$ cat config.mk
export PLATFORM = asap7
export DESIGN_NAME = dma_rd_arbiter
export DESIGN_NICKNAME = d
export VERILOG_FILES = /design/src/rtl/dma_pkg.sv /design/src/rtl/rr_pick.sv /design/src/rtl/dma_rd_arbiter.sv
export SDC_FILE = /design/constraint.sdc
export NUM_CORES = 1
export LEC_CHECK = 0
export ABC_CLOCK_PERIOD_IN_PS = 210
export BUFFER_PORTS_ARGS = -buffer_cell BUFx2_ASAP7_75t_R
export CAP_MARGIN = 20
export CORE_MARGIN = 1
export CORE_UTILIZATION = 41
export CORNER = BC
export DETAILED_ROUTE_END_ITERATION = 16
export MAX_ROUTING_LAYER = M5
export PLACE_DENSITY = 0.82
export SLEW_MARGIN = 10
export SYNTH_ARGS = -nofsm -noshare
export SYNTH_HDL_FRONTEND = slang
export SYNTH_SLANG_ARGS = --single-unit
$ cat constraint.sdc
# times in ps, capacitances in fF
create_clock -name clk -period 210 [get_ports clk]
set_clock_uncertainty 10 [all_clocks]
set_input_delay 10.5 -clock clk [delete_from_list [all_inputs] [get_ports clk]]
set_output_delay 10.5 -clock clk [all_outputs]
set_load 1 [all_outputs]
$ cat src/rtl/dma_pkg.sv
// Shared constants, state encoding and helpers for the DMA read arbiter.
package dma_pkg;

  localparam int DMA_ADDR_W = 30;
  localparam int DMA_BL_W   = 6;
  localparam int DMA_DATA_W = 32;

  localparam int REQ_CMD    = 0;
  localparam int REQ_DATA   = 1;
  localparam int REQ_WEIGHT = 2;

  typedef enum logic [1:0] {
    IDLE  = 2'd0,
    ISSUE = 2'd1,
    DRAIN = 2'd2
  } arb_state_t;

  function automatic int wrap_inc(input int idx, input int n);
    return (idx + 1 >= n) ? 0 : idx + 1;
  endfunction

endpackage

$ cat src/rtl/rr_pick.sv
// Round-robin winner selection: rotate requests so the pointer sits at bit 0,
// take the lowest set bit, then rotate the index back.
module rr_pick #(
  parameter int NUM_REQ = 4,
  parameter int PTR_W   = 2
) (
  input  logic [NUM_REQ-1:0] req,
  input  logic [PTR_W-1:0]   ptr,
  output logic [PTR_W-1:0]   winner,
  output logic               found
);

  logic [2*NUM_REQ-1:0] doubled;
  logic [NUM_REQ-1:0]   rotated;
  logic [PTR_W-1:0]     offset;

  always_comb begin
    doubled = {req, req};
    rotated = NUM_REQ'(doubled >> ptr);
    offset  = '0;
    for (int i = NUM_REQ - 1; i >= 0; i--) begin
      if (rotated[i]) offset = PTR_W'(i);
    end
    winner = PTR_W'((int'(ptr) + int'(offset)) % NUM_REQ);
    found  = |req;
  end

endmodule

$ cat src/rtl/dma_rd_arbiter.sv
// Round-robin arbiter sharing one SDRAM read port: grants a burst, issues the
// command, then steers every returned beat to the owner. Option: DMA_ARB_PRIO0_EN.
module dma_rd_arbiter
  import dma_pkg::*;
#(
  parameter int NUM_REQ = 4,
  parameter int ADDR_W  = DMA_ADDR_W,
  parameter int BL_W    = DMA_BL_W
) (
  input  logic                      clk,
  input  logic                      rst,
  input  logic [NUM_REQ-1:0]        req_valid,
  input  logic [NUM_REQ*ADDR_W-1:0] req_addr,
  input  logic [NUM_REQ*BL_W-1:0]   req_bl,
  output logic [NUM_REQ-1:0]        req_ready,
  output logic                      cmd_en,
  output logic [ADDR_W-1:0]         cmd_addr,
  output logic [BL_W-1:0]           cmd_bl,
  input  logic                      cmd_full,
  output logic                      rd_en,
  input  logic                      rd_empty,
  input  logic [DMA_DATA_W-1:0]     rd_data,
  output logic [NUM_REQ-1:0]        rsp_valid,
  output logic [DMA_DATA_W-1:0]     rsp_data,
  output logic                      rsp_last,
  output logic                      busy
);

  localparam int PTR_W = (NUM_REQ > 1) ? $clog2(NUM_REQ) : 1;

  arb_state_t         state;
  logic [PTR_W-1:0]   gnt;
  logic [PTR_W-1:0]   rr_ptr;
  logic [BL_W-1:0]    beat_cnt;
  logic               gnt_prio;

  logic [PTR_W-1:0]   pick_idx;
  logic               pick_any;
  logic [PTR_W-1:0]   sel_idx;
  logic               sel_prio;

  logic               in_issue;
  logic               in_drain;
  logic               accept;
  logic               pop;
  logic [ADDR_W-1:0]  gnt_addr;
  logic [BL_W-1:0]    gnt_bl;
  logic [NUM_REQ-1:0] gnt_onehot;

  rr_pick #(
    .NUM_REQ (NUM_REQ),
    .PTR_W   (PTR_W)
  ) u_pick (
    .req    (req_valid),
    .ptr    (rr_ptr),
    .winner (pick_idx),
    .found  (pick_any)
  );

`ifdef DMA_ARB_PRIO0_EN
  // Command fetch jumps the queue; its grants leave rr_ptr alone so the others keep their turn.
  assign sel_prio = req_valid[REQ_CMD];
  assign sel_idx  = sel_prio ? PTR_W'(REQ_CMD) : pick_idx;
`else
  assign sel_prio = 1'b0;
  assign sel_idx  = pick_idx;
`endif

  always_comb begin
    gnt_addr   = req_addr[int'(gnt)*ADDR_W +: ADDR_W];
    gnt_bl     = req_bl[int'(gnt)*BL_W +: BL_W];
    gnt_onehot = NUM_REQ'(1) << gnt;
  end

  assign in_issue = (state == ISSUE);
  assign in_drain = (state == DRAIN);
  assign accept   = in_issue && !cmd_full;
  assign pop      = in_drain && !rd_empty;

  // Outputs are gated to zero outside their owning state so idle/reset values are clean.
  assign cmd_en    = accept;
  assign cmd_addr  = in_issue ? gnt_addr : '0;
  assign cmd_bl    = in_issue ? gnt_bl : '0;
  assign req_ready = accept ? gnt_onehot : '0;
  assign rd_en     = pop;
  assign rsp_valid = pop ? gnt_onehot : '0;
  assign rsp_data  = pop ? rd_data : '0;
  assign rsp_last  = pop && (beat_cnt == '0);
  assign busy      = in_issue || in_drain;

  always_ff @(posedge clk) begin
    if (rst) begin
      state    <= IDLE;
      gnt      <= '0;
      rr_ptr   <= '0;
      beat_cnt <= '0;
      gnt_prio <= 1'b0;
    end else begin
      case (state)
        IDLE: begin
          if (pick_any) begin
            gnt      <= sel_idx;
            gnt_prio <= sel_prio;
            state    <= ISSUE;
          end
        end
        ISSUE: begin
          if (accept) begin
            beat_cnt <= gnt_bl;
            state    <= DRAIN;
          end
        end
        DRAIN: begin
          if (pop) begin
            if (beat_cnt == '0) begin
              state <= IDLE;
              if (!gnt_prio) rr_ptr <= PTR_W'(wrap_inc(int'(gnt), NUM_REQ));
            end else begin
              beat_cnt <= beat_cnt - BL_W'(1);
            end
          end
        end
        default: state <= IDLE;
      endcase
    end
  end

endmodule

$ cat asap7_excerpts/config.mk
# From asap7/config.mk (excerpt)
# The design's config.mk overrides what is set with ?=.
export DONT_USE_CELLS          = *x1p*_ASAP7* *xp*_ASAP7*
export DONT_USE_CELLS          += SDF* ICG*
export IO_PLACER_H             ?= M4
export IO_PLACER_V             ?= M5
export PLACE_DENSITY ?= 0.60
export MIN_ROUTING_LAYER       ?= M2
export MIN_CLK_ROUTING_LAYER   ?= M4
export MAX_ROUTING_LAYER       ?= M7
$ cat asap7_excerpts/tech.lef
# From asap7/lef/asap7_tech_1x_201209.lef (excerpt)
LAYER M2
  TYPE ROUTING ;
  DIRECTION HORIZONTAL ;
  WIDTH 0.018 ;
  PITCH 0.045 0.036 ;
END M2
LAYER M3
  TYPE ROUTING ;
  DIRECTION VERTICAL ;
  PITCH 0.036 ;
  WIDTH 0.018 ;
END M3
LAYER M4
  TYPE ROUTING ;
  DIRECTION HORIZONTAL ;
  PITCH 0.048 ;
  WIDTH 0.024 ;
END M4
LAYER M5
  TYPE ROUTING ;
  DIRECTION VERTICAL ;
  PITCH 0.048 ;
  WIDTH 0.024 ;
END M5
LAYER M6
  TYPE ROUTING ;
  DIRECTION HORIZONTAL ;
  PITCH 0.064 ;
  WIDTH 0.032 ;
END M6
LAYER M7
  TYPE ROUTING ;
  DIRECTION VERTICAL ;
  PITCH 0.064 ;
  WIDTH 0.032 ;
  TYPE ROUTING ;
  DIRECTION VERTICAL ;
END M7
# From asap7/lef/asap7sc7p5t_28_R_1x_220121a.lef (excerpt)
SITE asap7sc7p5t
  CLASS CORE ;
  SIZE 0.054 BY 0.270 ;
END asap7sc7p5t
$ cat asap7_excerpts/setRC.tcl
# From asap7/setRC.tcl (excerpt)
# kohm/um and fF/um, for estimates until the routed wires are extracted.
set_layer_rc -layer M2 -resistance 4.62311E-02 -capacitance 1.84542E-01
set_layer_rc -layer M3 -resistance 3.63251E-02 -capacitance 1.53955E-01
set_layer_rc -layer M4 -resistance 2.03083E-02 -capacitance 1.89434E-01
set_layer_rc -layer M5 -resistance 1.93005E-02 -capacitance 1.71593E-01
set_layer_rc -layer M6 -resistance 1.18619E-02 -capacitance 1.76146E-01
set_layer_rc -layer M7 -resistance 1.25311E-02 -capacitance 1.47030E-01
set_wire_rc -signal -resistance 3.23151E-02 -capacitance 1.73323E-01
set_wire_rc -clock -resistance 5.13971E-02 -capacitance 1.44549E-01
$ cat asap7_excerpts/cells.lib
/* An excerpt, not the whole library; the values are those that the flow read. Cells: for some kinds
   of gate, the type with the most total area after synthesis of run 1. Some cells of the worst
   setup path after layout of run 1 are included. Delay tables are given for some arcs of that path.
   Further tables are examples, with their first few index points only. Units and nominal
   conditions, the same in each file, are given once. Everything else is left out. */
/* asap7/lib/NLDM/asap7sc7p5t_AO_RVT_FF_nldm_211120.lib.gz */
library (asap7sc7p5t_AO_RVT_FF_nldm_211120) {
  delay_model : table_lookup;
  capacitive_load_unit (1,ff);
  leakage_power_unit : "1pW";
  time_unit : "1ps";
  voltage_unit : "1V";
  input_threshold_pct_fall : 50;
  input_threshold_pct_rise : 50;
  nom_temperature : 0;
  nom_voltage : 0.77;
  output_threshold_pct_fall : 50;
  output_threshold_pct_rise : 50;
  slew_lower_threshold_pct_fall : 10;
  slew_lower_threshold_pct_rise : 10;
  slew_upper_threshold_pct_fall : 90;
  slew_upper_threshold_pct_rise : 90;
  operating_conditions (PVT_0P77V_0C) {
    process : 1;
    temperature : 0;
    voltage : 0.77;
  }
  power_lut_template (power_template_7x7_x1) {
    variable_1 : input_transition_time;
    variable_2 : total_output_net_capacitance;
  }
  cell (AO21x1_ASAP7_75t_R) {
    area : 0.08748;
    leakage_power () {
      value : 82.0151;
    }
    pin (Y) {
      direction : output;
      function : "(A1 * A2) + (B)";
      internal_power () {
        related_pin : "B";
        when : "(!A1 * !A2)";
        rise_power (power_template_7x7_x1) {
          index_1 ("5, 10, 20");
          index_2 ("0.72, 1.44");
          values ( \
            "0.124563, 0.130423", \
            "0.118582, 0.123404", \
            "0.11508, 0.119451" \
          );
        }
      }
    }
    pin (A1) {
      direction : input;
      capacitance : 0.620008;
    }
    pin (A2) {
      direction : input;
      capacitance : 0.634173;
    }
    pin (B) {
      direction : input;
      capacitance : 0.634463;
    }
  }
}
/* asap7/lib/NLDM/asap7sc7p5t_INVBUF_RVT_FF_nldm_220122.lib.gz */
library (asap7sc7p5t_INVBUF_RVT_FF_nldm_211120) {
  lu_table_template (delay_template_7x7_x1) {
    variable_1 : input_net_transition;
    variable_2 : total_output_net_capacitance;
  }
  cell (INVx3_ASAP7_75t_R) {
    area : 0.0729;
    pin (Y) {
      direction : output;
      function : "!A";
      timing () {
        related_pin : "A";
        timing_sense : negative_unate;
        timing_type : combinational;
        cell_fall (delay_template_7x7_x1) {
          index_1 ("5, 10, 20, 40, 80, 160, 320");
          index_2 ("1.44, 2.88, 5.76, 11.52, 23.04, 46.08, 92.16");
          values ( \
            "3.94595, 5.15738, 7.41293, 11.901, 20.8236, 38.685, 74.3975", \
            "4.88319, 6.47355, 8.99894, 13.435, 22.4194, 40.3153, 75.9561", \
            "6.05869, 8.23703, 11.5694, 16.7122, 25.6521, 43.4184, 79.0566", \
            "7.5174, 10.3766, 14.8628, 21.7159, 32.1808, 49.7489, 85.6011", \
            "9.16174, 12.9761, 18.9832, 28.1473, 41.9186, 62.8259, 98.5197", \
            "10.7417, 15.8353, 23.78, 36.1412, 54.7289, 82.2742, 124.39", \
            "11.5176, 18.3699, 29.0326, 45.4385, 70.5542, 107.662, 162.674" \
          );
        }
      }
    }
    pin (A) {
      direction : input;
      capacitance : 1.95945;
    }
  }
}
/* asap7/lib/NLDM/asap7sc7p5t_OA_RVT_FF_nldm_211120.lib.gz */
library (asap7sc7p5t_OA_RVT_FF_nldm_211120) {
  cell (OA211x2_ASAP7_75t_R) {
    area : 0.11664;
    leakage_power () {
      value : 109.87;
    }
    pin (Y) {
      direction : output;
      function : "(A1 * B * C) + (A2 * B * C)";
    }
    pin (A1) {
      direction : input;
      capacitance : 0.541166;
    }
    pin (A2) {
      direction : input;
      capacitance : 0.570419;
    }
    pin (B) {
      direction : input;
      capacitance : 0.437017;
    }
    pin (C) {
      direction : input;
      capacitance : 0.447261;
    }
  }
}
/* asap7/lib/NLDM/asap7sc7p5t_SIMPLE_RVT_FF_nldm_211120.lib.gz */
library (asap7sc7p5t_SIMPLE_RVT_FF_nldm_250407) {
  power_lut_template (power_template_7x7) {
    variable_1 : input_transition_time;
    variable_2 : total_output_net_capacitance;
  }
  cell (AND2x2_ASAP7_75t_R) {
    area : 0.08748;
    cell_leakage_power : 91.3895;
    leakage_power () {
      value : 91.3895;
    }
    pin (Y) {
      direction : output;
      function : "(A * B)";
      internal_power () {
        related_pin : "B";
        rise_power (power_template_7x7) {
          index_1 ("5, 10");
          index_2 ("1.44, 2.88, 5.76");
          values ( \
            "0.577474, 0.596758, 0.615319", \
            "0.568742, 0.585598, 0.606037" \
          );
        }
      }
    }
    pin (A) {
      direction : input;
      capacitance : 0.565527;
    }
    pin (B) {
      direction : input;
      capacitance : 0.577011;
    }
  }
  cell (OR2x2_ASAP7_75t_R) {
    area : 0.08748;
    cell_leakage_power : 106.799;
    leakage_power () {
      value : 106.799;
    }
    pin (Y) {
      direction : output;
      function : "(A) + (B)";
    }
    pin (A) {
      direction : input;
      capacitance : 0.574119;
    }
    pin (B) {
      direction : input;
      capacitance : 0.572042;
    }
  }
}
/* asap7/lib/NLDM/asap7sc7p5t_SEQ_RVT_FF_nldm_220123.lib */
library (asap7sc7p5t_SEQ_RVT_FF_nldm_220123) {
  lu_table_template (delay_template_7x7) {
    variable_1 : input_net_transition;
    variable_2 : total_output_net_capacitance;
  }
  cell (DFFHQNx1_ASAP7_75t_R) {
    area : 0.2916;
    leakage_power () {
      value : 150.698;
    }
    pin (QN) {
      direction : output;
      function : "IQN";
    }
    pin (CLK) {
      direction : input;
      capacitance : 0.52201;
    }
    pin (D) {
      direction : input;
      capacitance : 0.62135;
    }
    ff (IQN,IQNN) {
      clocked_on : "CLK";
      next_state : "!D";
    }
  }
  cell (DFFHQNx2_ASAP7_75t_R) {
    area : 0.30618;
    pin (QN) {
      direction : output;
      function : "IQN";
      timing () {
        related_pin : "CLK";
        timing_sense : non_unate;
        timing_type : rising_edge;
        cell_rise (delay_template_7x7) {
          index_1 ("5, 10, 20, 40, 80, 160, 320");
          index_2 ("1.44, 2.88, 5.76, 11.52, 23.04, 46.08, 92.16");
          values ( \
            "39.372, 43.2268, 49.3688, 59.2733, 76.0052, 106.951, 167.63", \
            "40.9389, 44.7913, 50.9558, 60.8703, 77.5924, 108.555, 169.221", \
            "43.5267, 47.3786, 53.5183, 63.422, 80.1542, 111.113, 171.782", \
            "47.2823, 51.1412, 57.2802, 67.1841, 83.9162, 114.87, 175.538", \
            "52.1248, 55.9769, 62.1195, 72.0223, 88.7403, 119.711, 180.383", \
            "58.4588, 62.3299, 68.4572, 78.3637, 95.096, 126.066, 186.81", \
            "66.1063, 69.956, 76.0898, 85.9963, 102.737, 133.757, 194.393" \
          );
        }
      }
    }
    pin (CLK) {
      direction : input;
      capacitance : 0.521959;
    }
    pin (D) {
      direction : input;
      capacitance : 0.621553;
    }
    ff (IQN,IQNN) {
      clocked_on : "CLK";
      next_state : "!D";
    }
  }
}
* After elaboration in Yosys (flattened, before gate mapping)
Cells that the tools add are included.
** Operators by class
- $add $sub $neg :: 3
- $mul :: 2
- Order comparisons :: 1
- Equality and inequality tests :: 7
- Shift-type cells :: 4
- Multiplexer cells :: 19
- Reductions and logical operators :: 14
** Operator list (count)
- variable part select 120 x 8 -> 30 bit :: 1
- two-way mux 32 bit :: 1
- two-way mux 30 bit :: 1
- two-way mux 6 bit :: 4
- variable part select 24 x 6 -> 6 bit :: 1
- two-way mux 2 bit :: 9
- case mux 6 bit (2 select lines) :: 1
- two-way mux 4 bit :: 2
- AND reduction 4 bit :: 2
- >> shifter 8 x 2 -> 4 bit :: 1
- logical NOT 6 bit :: 1
- multiplier 2 x 4 -> 6 bit, second input constant :: 1
- inequality test 2 x 1 -> 1 bit, second input constant :: 3
- case mux 2 bit (3 select lines) :: 1
- subtractor 6 x 1 -> 6 bit, second input constant :: 1
- multiplier 2 x 2 -> 4 bit, second input constant :: 1
- inequality test 2 bit, second input constant :: 2
- OR reduction 4 bit :: 1
- left shift 1 x 2 -> 4 bit, first input constant :: 1
- adder 2 x 1 -> 3 bit, second input constant :: 1
- >= comparator 3 bit, second input constant :: 1
- logical AND 1 bit :: 3
- AND reduction 3 bit :: 1
- adder 2 bit :: 1
- 7 further kinds :: 8
** Word-level totals
- Register bits :: 12
- Input bits :: 184
- Output and inout port bits :: 80
- Word-level logic and storage cells :: 54

* Depth between registers and ports, before layout
Gate-level depths: netlist of run 1.
- Depth after elaboration :: 6
- Mapped depth :: 6
- Gate-level depth less buffers :: 6

* Cells and area by module
Synthesis of run 1 repeated with hierarchy kept, for this count alone.
** Second synthesis, totals
- Cell total of the unflattened synthesis :: 399
- Area, all modules :: 38.579 um^2
** By module, submodules not included
- dma_rd_arbiter :: instances 1, cells each 382, area each 36.858 um^2
- rr_pick :: instances 1, cells each 17, area each 1.720 um^2

* Least setup slack after synthesis of run 1
No wires, ideal clock.
- Path kind :: reg2reg
- Start point :: reg beat_cnt[0]
- End point :: reg beat_cnt[0]
- Setup time :: 15.3 ps
- Data arrival time :: 165.9 ps
- Path slack :: 18.8 ps
- Stages on the path, launching flop included :: 6
- Period minus slack after synthesis :: 191.2 ps
- Path through :: DFFHQNx1 AND4x2 AND3x4 OAI21x1 OA211x2 NOR2x1
** On the way
- Cells in the longest elaborated chain, start to end :: 4
- Elaborated cells between the ends (all ways) :: 7
- Those cells by class :: add/sub (1); eq/ne (1); mux (3); reduce/logical (2)
** Ends and longest elaborated chain
- start, declared :: line dma_rd_arbiter.sv:34 : logic [BL_W-1:0] beat_cnt;
- start signal, assigned :: line dma_rd_arbiter.sv:109 : beat_cnt <= gnt_bl;
- start signal, assigned :: line dma_rd_arbiter.sv:119 : beat_cnt <= beat_cnt - BL_W'(1);
- subtractor 6 x 1 -> 6 bit :: line dma_rd_arbiter.sv:119
- two-way mux 6 bit :: line dma_rd_arbiter.sv:115 : if (beat_cnt == '0) begin
- two-way mux 6 bit :: line dma_rd_arbiter.sv:114 : if (pop) begin
- case mux 6 bit (2 select lines) :: line dma_rd_arbiter.sv:99 : case (state)
Several ways; a longest one is shown, not always the timed one. The select of a mux whose other input is x is not followed.
A chain may end at the register's enable or synchronous reset.

* Worst setup path in the final report of run 1
- Start point :: reg gnt[0]
- End point :: out cmd_addr[16]
** On the way
- Cells in the longest elaborated chain, start to end :: 3
** Ends and longest elaborated chain
- start, declared :: line dma_rd_arbiter.sv:32 : logic [PTR_W-1:0] gnt;
- start signal, assigned :: line dma_rd_arbiter.sv:102 : gnt <= sel_idx;
- multiplier 2 x 4 -> 6 bit :: line dma_rd_arbiter.sv:70 : gnt_addr = req_addr[int'(gnt)*ADDR_W +: ADDR_W];
- variable part select 120 x 8 -> 30 bit :: line dma_rd_arbiter.sv:70
- two-way mux 30 bit :: line dma_rd_arbiter.sv:82 : assign cmd_addr = in_issue ? gnt_addr : '0;
- end, declared :: line dma_rd_arbiter.sv:17 : output logic [ADDR_W-1:0] cmd_addr,
No other way between the ends.

* The excerpt's cells in the synthesized netlist of run 1
** Instances and area
- AND2x2 :: count 98, total area 8.573 um^2
- AO21x1 :: count 69, total area 6.036 um^2
- OA211x2 :: count 45, total area 5.249 um^2
- DFFHQNx1 :: count 12, total area 3.499 um^2
- OR2x2 :: count 31, total area 2.712 um^2
- other types (24) :: count 138, total area 11.649 um^2
- all cells :: count 393, total area 37.718 um^2

* Cell delays on the worst setup path of the routed design of run 1
Loads are pin plus wire capacitance. Wire resistance can move a delay away from a plain table lookup.
** Start of the path
- Path kind :: reg2out
- Clock arrival at the launching flip-flop :: 30.9 ps
** Arcs
- DFFHQNx2 :: pins CLK -> QN, edge in and out rise -> rise, input wire delay 0.0 ps, input slew 18.2 ps, load capacitance 1.45 fF, arc delay 43.0 ps
- BUFx6f :: pins A -> Y, edge in and out rise -> rise, input wire delay 0.1 ps, input slew 14.9 ps, load capacitance 11.18 fF, arc delay 17.8 ps
- INVx3 :: pins A -> Y, edge in and out rise -> fall, input wire delay 1.4 ps, input slew 16.2 ps, load capacitance 7.54 fF, arc delay 11.8 ps
- BUFx6f :: pins A -> Y, edge in and out fall -> fall, input wire delay 0.4 ps, input slew 16.7 ps, load capacitance 11.87 fF, arc delay 18.8 ps
- AO21x1 :: pins A1 -> Y, edge in and out fall -> fall, input wire delay 2.7 ps, input slew 16.8 ps, load capacitance 0.63 fF, arc delay 17.4 ps
- OR2x2 :: pins B -> Y, edge in and out fall -> fall, input wire delay 0.0 ps, input slew 6.8 ps, load capacitance 0.92 fF, arc delay 15.8 ps
- OA211x2 :: pins B -> Y, edge in and out fall -> fall, input wire delay 0.1 ps, input slew 7.8 ps, load capacitance 1.15 fF, arc delay 25.9 ps
- BUFx2 :: pins A -> Y, edge in and out fall -> fall, input wire delay 0.2 ps, input slew 10.5 ps, load capacitance 1.25 fF, arc delay 14.9 ps
** At the end point
- Data arrival time :: 201.4 ps
- Data required time :: 189.5 ps
- Path slack :: -11.9 ps

==> results of run 1 <==
## sequential cells by signal, summed over array words and instances (netlist names)
name      flops
beat_cnt      6
rr_ptr        2
gnt           2
state         2
## cell usage after synthesis
master,count
DFFHQNx1,12
OR2x2,31
NOR3x1,2
AO21x1,69
BUFx6f,1
AND2x4,1
AO221x1,2
OR4x1,2
AO32x1,7
NOR2x1,6
AOI211x1,1
AND3x1,11
OR3x4,1
NAND2x1,17
AOI21x1,2
OA211x2,45
OR5x1,1
AO22x1,1
BUFx3,3
AND4x2,1
OAI21x1,6
XOR2x2,1
OR3x1,8
INVx5,1
BUFx2,29
AOI221x1,1
INVx1,32
AND3x4,1
AND2x2,98
## area by class of cell
| cell class | count | area, sq um |
|---|---|---|
| multi-input combinational | 315 | 30.31 |
| fill | 518 | 29.15 |
| timing repair buffer | 294 | 23.44 |
| sequential | 12 | 3.528 |
| tap | 70 | 2.041 |
| inverter | 33 | 1.560 |
| clock buffer | 4 | 0.2916 |
## per-stage QoR
| step | TNS, ps | area [sq um] | util, % |
|---|---|---|---|
| 2_1_floorplan | 0 | 37.72 | - |
| 3_5_place_dp | 0 | 58.06 | 64.28 |
| 4_1_cts | -240.6 | 60.70 | 67.20 |
| 3_3_place_gp | 0 | 58.06 | 64.28 |
| 6_report | -331.7 | 61.18 | 67.73 |
| 5_1_grt | -479.0 | 61.18 | 67.73 |
## kinds of logic after synthesis
kind of cell,count (synthesis),share of synthesized area (%)
flops,12,9.277
compound gates,134,36.68
xor+xnor,1,0.4252
buf+inv,66,10.67
simple gates,180,42.95
## power breakdown
group	total, uW	internal (uW)	switching [uW]
logic	569	341	228
clock network	54.6	25.3	29.3
registers	107	98.8	7.77
## worst min-delay path, cell delays in order
cell and delay, ps:
BUFx2 10, BUFx2 13, AO21x1 14, AND3x1 12
## per-layer routing
layer / share of wire, % / wire length (microns) / vias up
M6: 0 / 0 / 0
M3: 43 / 623 / 450
M7: 0 / 0 / -
M5: 9.4 / 136 / 0
M1: - / - / 1875
M2: 31 / 446 / 2264
M4: 17 / 246 / 134
## placed cells by master, fill, tap and decap left out, types with 2 or more instances in the layout
master    instances
BUFx3            29
NOR2x1            6
OA211x2          45
BUFx6f           11
AND2x4            2
OR2x2            31
AND2x2           97
NOR3x1            2
AO221x1           2
INVx2             2
OAI21x1           6
DFFHQNx2          2
AOI21x1           2
DFFHQNx1         10
INVx1            29
AO32x1            7
OR4x1             2
AND3x1           11
AO21x1           69
BUFx2           253
BUFx12f           4
NAND2x1          16
OR3x1             8
## final timing paths
kind / start / end / slack [ps] / cells after the start
worst max-delay path: gnt[0] / cmd_addr[16] / -12 / 7
worst min-delay path: cmd_full / state[0] / 6 / 4
worst max register to register: gnt[0] / beat_cnt[0] / 5 / 8
worst min register to register: beat_cnt[5] / beat_cnt[5] / 40 / 1
## timing repair
| item | CTS | global route |
|---|---|---|
| setup buffers | 4 | 1 |
| gates cloned | 6 | 0 |
| gates resized for setup | 43 | 8 |
| hold buffers | 4 | 0 |
| pin swaps | 2 | 2 |
| endpoints found under the setup margin | 67 | 74 |
| hold endpoints to repair | 5 | 0 |
==> impl_results.md, run 1 <==
- Max-cap violations: 0
- Final worst slack: -11.86 ps
- Max Transition Viols Final: 0
- Failing checks: negative setup slack
- Critical Path RT: between 150 and 200 ps
- Avg Cell Area, Syn: between 0.09 and 0.1 sq um
- DP Cell Count: 709
- Clock Pin Slew Worst Setup and Hold Paths: between 15 and 20 ps
- Fin cells: about 730
- Grt M2 use: 22.91%
- Gr ovfl total: 0
- Num CTS Buffers: 3
- Slew of the pin with the lowest slew margin: 73.70 ps
- DR pass1 iterations: 3
- Outcome: finished, violations left
- Vias in the first global route: approximately 4800
- Worst path slowest cell: DFFHQNx2
- Power Total: about 730 uW
- CTS H-tree depth: 1
- Yosys top cell by area: AND2x2
- CTS sink count: 12
- Antenna Violating Nets Remaining: 0
- RSZ-0062 raised after global routing: yes
- Clock Latency Late Sink: around 31 ps
- Crit Path Max Fanout: 15
- Die area: between 100 and 150 sq um
- Startpoint type of the worst setup path: flop
- Drt via density: roughly 6.5
- Critical path's top delay family: buffers and inverters
- PwrDens: around 12000 nW/um^2
- Largest net degree at the start of global routing: 38
- Drt first-iter violations: roughly 100
- Peak Freq: around 4500 MHz
- Die X: about 12 microns
- Crit path buffers/inverters: 4
- Share of layout cells above drive strength 1: roughly three quarters
- Area delta synth->final: 62.20%
- # rows: 35
- Worst slew margin: 76.97%
- CP peak stage delay: ~43 ps
- Crit path top cell by count: BUFx6f
- Min cycle time layout: 221.9 ps
- Static Leak: between 0.04 and 0.05 uW
- Via Count: between 4000 and 5000
- Core box area: ~90 sq um
- Hold Fails Final Rpt: 0
- IO Port Bufs: between 200 and 300
- Unique masters post-synth: 29
- Root buffer selected by CTS: BUFx2
- Top Ports: 264
- Busiest grt layer: M3
- DRC errors left: 0
- Yosys top cell area share: about 23%
- Capturing element type of the critical path: output pin
- Initial Utilization: about two fifths
- M4 usage: a little under a tenth
- DP HPWL: ~1200 microns
- Die Span Y: approximately 12 microns
- Yosys warns: 1
- GRT Util Overall: between 10% and 20%
- GP Congestion: roughly 0.74
- Sequential share of the synthesized area: between 9 and 10%
- Largest cells by area after synthesis: AND2x2, AO21x1, OA211x2
- Tcrit/Tclk final: 105.6%
- Final net count: 843
- Syn Inst Count: 393
- First-pass GRT wire length: between 2000 and 2500 microns
- Worst hold-check path type: input port to flop
- Wire length per cell: between 1.5 and 2 microns
- Crit Path Class: flop to output pin
- Maximum vdd drop: around 3.5 mV
- Mapped Area: about 38 sq um
- Net Count, Synth: approximately 580
- Crit path cell chain: BUFx6f > INVx3 > BUFx6f > AO21x1 > OR2x2 > OA211x2 > BUFx2
- CTS Buffer Depth: 2
- Post-Route WL: ~1500 microns
- CTS tree: built
- Antenna diode count: 0
- Final setup violating endpoints: 35
- Flops & latches, synth: 12
- Critical path arrival: approximately 200 ps
- M3 Use GR: 23.52%
- Place WS: around 15 ps
- Hold slack: 6.154 ps
Power figures use the tool's default switching activity.
==> run 2: changes to the inputs <==
- PLACE_DENSITY: 0.82 -> 0.84
==> run 2 against run 1 <==
Compared with the run above: the flow still finishes with violations (negative setup slack); final area grew 2.0%; utilization is 1.3 points higher; via count up 2.5%; total power grew 3.0%; die area is the same; register-to-register slack got worse by 4 ps; non-clock buffer count is 8 higher; first-iteration DRC count fell by 1.9%; sequential power is essentially flat; sequential share of layout area shrank 0.11 points; flip-flop and latch count is the same.
==> impl_results.md, run 2 (synthesis results as in run 1) <==
- Fillers: 531 (+2.5%)
- DRC errors left: 0 (unchanged)
- Max reg flops: 6 (unchanged)
- M4 WL: 271 microns (+10%)
- Largest net degree at the start of global routing: 33 (-13%)
- CTS H-tree depth: 1 (unchanged)
- R2r worst-path depth: 7 (-1)
- Outcome: finished, violations left
- Static Leak: 0.04731 uW (+3.4%)
- Clock power frac: 8.2% (+0.7 points)
- Die Span Y: 11.59 microns (unchanged)
- Share of layout cells above drive strength 1: 74.02% (+0.47 points)
- Num CTS Buffers: 3 (unchanged)
- Hold path cells: 4 (unchanged)
- DP HPWL: 1166 microns (-2.4%)
- Top layer in use: M5
- Maximum vdd drop: 4.247 mV (+21%)
- Clock Pin Slew Worst Setup and Hold Paths: 18 ps (about the same)
- Routed wl M3: 650 microns (+4.3%)
- First-pass GRT wire length: 2184 microns (-1.5%)
- Worst path slowest cell: DFFHQNx2
- Combinational share of power: 77.5% (-0.4 points)
- Switching pwr: 271.7 uW (+2.4%)
- PwrDens: 12060 nW/um^2 (+1.0%)
- Hold Fails Final Rpt: 0 (unchanged)
- CTS tree: built
- CP peak stage delay: 53 ps (+10 ps)
- Final setup violating endpoints: 35 (unchanged)
- # rows: 35 (unchanged)
- Die area: 134.4 sq um (unchanged)
- Final net count: 851 (+0.95%)
- Sw frac: 36.12% (-0.20 points)
- Capturing element type of the critical path: output pin
- Fin Setup TNS: -520.2 ps (-188.5 ps)
- Reg2reg end: beat_cnt[5]
- Die X: 11.59 microns (unchanged)
- Cell depth of the worst setup path: 7 (unchanged)
- P_int: 480.4 uW (+3.3%)
- Antenna diode count: 0 (unchanged)
- Via Count: 4840 (+2.5%)
- IO Port Bufs: 263 (unchanged)
- Power Total: 752.1 uW (+3.0%)
- Worst slew margin: 75.06% (-1.9 points)
- Drt via density: 6.576 (+1.4%)
- Final worst slack: -18.18 ps (-6.314 ps)
- DR pass1 iterations: 3 (unchanged)
- Peak Freq: 4383 MHz (-2.8%)
- Crit path buffers/inverters: 3 (-1)
- RSZ-0062 raised after global routing: yes
- Crit path cell chain: BUFx6f > BUFx12f > AND2x4 > AO21x1 > OR2x2 > OA211x2 > BUFx3
- Fin util: 69.06% (+1.3 points)
- Clock Latency Late Sink: 31 ps (about the same)
- Hold endpoint: state[0]
- Crit Path Class: flop to output pin
- Core box area: 90.32 sq um (unchanged)
- Vias in the first global route: 4823 (+0.42%)
- Worst hold-check path type: input port to flop
- Most frequent cells in the layout: BUFx2, AND2x2, AO21x1
- Critical hold path startpoint: cmd_full
- Failing checks: negative setup slack
- Share of power burned in registers: 14.3% (-0.3 points)
- Startpoint type of the worst setup path: flop
- Drt first-iter violations: 101 (-1.9%)
- Antenna Violating Nets Remaining: 0 (unchanged)
- Critical Path RT: 190 ps (about the same)
- Commonest non-fill, non-tap cell in the layout: BUFx2
- M2 wire length: 433 microns (-2.9%)
- CTS Buffer Depth: 2 (unchanged)
- Max Transition Viols Final: 0 (unchanged)
- Max-cap violations: 0 (unchanged)
- Slew of the pin with the lowest slew margin: 79.80 ps (+6.096 ps)
- Area delta synth->final: 65.37%
- Critical path's top delay family: flip-flops
- CTS sink count: 12 (unchanged)
- Gr ovfl total: 0 (unchanged)
- Reg-to-Reg Start: gnt[0]
- Post-Route WL: 1471 microns (+1.3%)
- Crit Path Max Fanout: 6 (-9)
- Min cycle time layout: 228.2 ps (+6.314 ps)
- Critical path arrival: 208 ps (+6 ps)
- Root buffer selected by CTS: BUFx2
- Top reg by flops: beat_cnt
- GP Congestion: 0.6312 (-14%)
- Wire length per cell: 1.999 microns (+0.21%)
- Top Ports: 264 (unchanged)
- Tcrit/Tclk final: 108.7% (+3.0 points)
- Flop-to-flop setup slack: 0.9 ps (-4 ps)
- Initial Utilization: 41.76% (unchanged)
- GRT Util Overall: 16.04% (-0.35 points)
==> run 2: final cells by class <==
cell class	count	area, sq um	share of cell area, %
multi-input cells	315	30.68	49.18
inverters	33	1.618	2.595
repair buffers	302	24.17	38.76
clock buffers	4	0.3353	0.5376
flip-flops and latches	12	3.528	5.657
well taps	70	2.041	3.273
==> run 2: how the worst max path moves through the flow <==
stage	startpoint	endpoint	slack [ps]
2_1_floorplan	beat_cnt[0]	beat_cnt[0]	19
3_3_place_gp	gnt[0]	beat_cnt[5]	18
3_5_place_dp	gnt[0]	beat_cnt[5]	16
4_1_cts	gnt[0]	cmd_addr[11]	-15
5_1_grt	gnt[0]	cmd_addr[12]	-23
6_report	gnt[0]	cmd_addr[12]	-18
==> run 2: through the flow <==
step           setup slack (ps)  std cells  hold WS [ps]  cell area, sq um
2_1_floorplan             18.85        393        -4.766             37.72
3_5_place_dp              16.48        708         15.00             58.03
5_1_grt                  -22.77        736         6.792             62.37
6_report                 -18.18        736         6.630             62.37
4_1_cts                  -15.29        730         6.192             61.19
3_3_place_gp              18.06        708         14.79             58.03
==> run 2: tightest hold or removal path, cell delays in order <==
cell and delay (ps):
BUFx2 10, BUFx2 13, AO21x1 14, AND3x1 12
==> run 2: metal layers <==
metal | global-route usage (%) | up-vias
M7 | - | -
M6 | - | 0
M5 | 5.450 | 0
M4 | 8.829 | 119
M3 | 23.95 | 476
M2 | 22.41 | 2354
M1 | - | 1891
==> run 2: repair_timing <==
item                                   4_1_cts  5_1_grt
pin swaps                                    4       10
hold buffers                                 4        0
endpoints found under the hold margin        5        0
setup buffers                                6        3
setup endpoints to repair                   69       72
gates cloned                                 8        3
resized for setup                           48       17
==> run 2: power groups by stage <==
stage	sequential [uW]	clock [uW]	combinational (uW)
after floorplan	110	0	360
after global placement	110	0	507
after detailed placement	110	0	513
after CTS	108	61.4	563
after global routing	108	65.3	603
final	108	61.8	583
==> run 3: changes to the inputs <==
- CELL_PAD_IN_SITES_DETAIL_PLACEMENT: default -> 1
- CELL_PAD_IN_SITES_GLOBAL_PLACEMENT: default -> 1
- CORE_UTILIZATION: 41 -> 27
- PLACE_DENSITY: 0.84 -> default
- PLACE_DENSITY_LB_ADDON: default -> 0.1
==> run 3 against run 2 <==
Compared with the run above: sequential share of layout area decreased by 0.14 points; clock power is 28% higher; final area rose by 2.5%; flip-flop and latch count unchanged; the run still ends with negative setup slack unresolved; sequential power is essentially flat; first-iteration DRC count down 4.0%; via count shrank 3.2%; die area rose by 42%; register-to-register slack improved by 3 ps; fmax hardly changed; utilization fell by 22 points; highest routed layer unchanged; setup slack gained 0.071 ps.
==> impl_results.md, run 3 (synthesis results as in run 1) <==
- Crit Path Class: flop to output pin
- Maximum vdd drop: 4.149 mV (-2.3%)
- Root buffer selected by CTS: BUFx4
- Area delta synth->final: 69.43%
- Min cycle time layout: 228.1 ps (-0.07060 ps)
- CTS sink count: 12 (unchanged)
- # rows: 43 (+23%)
- GP Congestion: 0.6300 (-0.19%)
- Critical Path RT: 190 ps (about the same)
- Post-Route WL: 1644 microns (+12%)
- Fin util: 46.76% (-22 points)
- Largest net degree at the start of global routing: 33 (unchanged)
- Max Transition Viols Final: 0 (unchanged)
- Fin cells: 757 (+2.9%)
- Die area: 191.0 sq um (+42%)
- Worst slew margin: 75.38% (+0.32 points)
- CP Launch Point: gnt[0]
- CP endpoint: cmd_addr[6]
- Final worst slack: -18.11 ps (+0.07060 ps)
- Static Leak: 0.04907 uW (+3.7%)
- Num CTS Buffers: 3 (unchanged)
- CTS tree: built
- Startpoint type of the worst setup path: flop
- DP Cell Count: 726 (+2.5%)
- R2r worst-path depth: 10 (+3)
- Critical path arrival: 208 ps (about the same)
- Die X: 13.82 microns (+19%)
- PwrDens: 12250 nW/um^2 (+1.6%)
- DR pass1 iterations: 4 (+1)
- Antenna Violating Nets Remaining: 0 (unchanged)
- Share of layout cells above drive strength 1: 74.22% (+0.19 points)
- Fillers: 1120 (+110%)
- Clock Latency Late Sink: 37 ps (+6 ps)
- Initial Utilization: 27.60% (-14 points)
- Core box area: 136.7 sq um (+51%)
- Clock Pin Slew Worst Setup and Hold Paths: 14 ps (-4 ps)
- Slew of the pin with the lowest slew margin: 78.77 ps (-1.026 ps)
- Antenna diode count: 0 (unchanged)
- Max-cap violations: 0 (unchanged)
- Vias in the first global route: 4825 (+0.041%)
- Die Span Y: 13.82 microns (+19%)
- Crit Path Max Fanout: 7 (+1)
- CTS Buffer Depth: 2 (unchanged)
- GRT Util Overall: 13.00% (-3.0 points)
- Peak Freq: 4384 MHz (about the same)
- DP HPWL: 1283 microns (+10%)
- Sequential cell area: 3.528 sq um (unchanged)
- Place WS: 7.437 ps (-9.039 ps)
- Drt first-iter violations: 97 (-4.0%)
- Flop-to-flop setup slack: 4 ps (+3 ps)
- Gr ovfl total: 0 (unchanged)
- Most frequent cells in the layout: BUFx2, AND2x2, AO21x1
- IO Port Bufs: 263 (unchanged)
- First-pass GRT wire length: 2465 microns (+13%)
- Multi-input gate area: 30.73 sq um (+0.19%)
- DRC errors left: 0 (unchanged)
- Wire length per cell: 2.172 microns (+8.7%)
- Worst hold-check path type: input port to flop
- Reg2reg end: beat_cnt[4]
- Tcrit/Tclk final: 108.6% (about the same)
- Final net count: 856 (+0.59%)
- Outcome: finished, violations left
- Drt via density: 6.188 (-5.9%)
- Hold Fails Final Rpt: 0 (unchanged)
- Via Count: 4684 (-3.2%)
- Max reg flops: 6 (unchanged)
- CTS H-tree depth: 1 (unchanged)
- Top Ports: 264 (unchanged)
- Reg-to-Reg Start: gnt[0]
- Failing checks: negative setup slack
- Commonest non-fill, non-tap cell in the layout: BUFx2
- Capturing element type of the critical path: output pin
- RSZ-0062 raised after global routing: yes
- Final setup violating endpoints: 35 (unchanged)
- Top reg by flops: beat_cnt
-- run 3: how the worst min path moves through the flow --
stage / cells past startpoint / endpoint / slack (ps) / start
after detailed placement: 2 / state[1] / 15 / rst
after global placement: 2 / state[1] / 15 / rst
after floorplan: 1 / state[1] / -5 / rst
final: 4 / beat_cnt[0] / 0.4 / rst
after CTS: 4 / beat_cnt[0] / 0.4 / rst
after global routing: 4 / beat_cnt[0] / 2 / rd_empty
-- run 3: timing repair --
| action | 4_1_cts | 5_1_grt |
|---|---|---|
| cloned | 10 | 1 |
| hold endpoints to repair | 5 | 0 |
| pin swaps | 3 | 17 |
| setup buffers | 7 | 6 |
| hold buffers | 4 | 0 |
| endpoints found under the setup margin | 74 | 75 |
| gates resized for setup | 50 | 29 |
-- run 3: worst max-delay path, cell delays in order (launching register included) --
cell and delay [ps]:
DFFHQNx2 46, BUFx6f 21, BUFx12f 16, AND2x2 14
AO21x1 15, OR2x2 15, OA211x2 25, BUFx3 14
-- run 3: metrics by stage --
step	hold WS (ps)	cell area [sq um]	total power, uW	TNS [ps]
after global routing	1.502	63.90	813.3	-755.6
after floorplan	-4.766	37.72	469.9	0
final	0.3717	63.90	783.1	-561.1
after global placement	15.20	58.61	627.9	0
after detailed placement	14.95	58.61	631.3	0
after CTS	0.3601	62.15	763.5	-529.8
-- run 3: power by group --
| part | internal, uW | switching [uW] | leakage [uW] |
|---|---|---|---|
| Combinational | 362 | 235 | 0.0467 |
| Sequential | 99.1 | 7.61 | 0.00204 |
| Clock | 45.6 | 33.6 | 0.000315 |
| Total | 506 | 277 | 0.0491 |
-- run 3: final cells by class --
type	count	area share, %
multi-input cells	315	48.09
repair buffers	307	39.24
flip-flops and latches	12	5.521
well taps	86	3.924
inverters	33	2.555
clock buffers	4	0.6616
-- run 3: routing by layer --
layer / up-vias / routed length (microns) / global-route usage [%]
M1: 1901 / - / -
M2: 2276 / 601 / 19.80
M3: 358 / 668 / 17.82
M4: 149 / 207 / 6.019
M5: 0 / 166 / 5.851
M6: 0 / 0 / -
M7: - / 0 / -
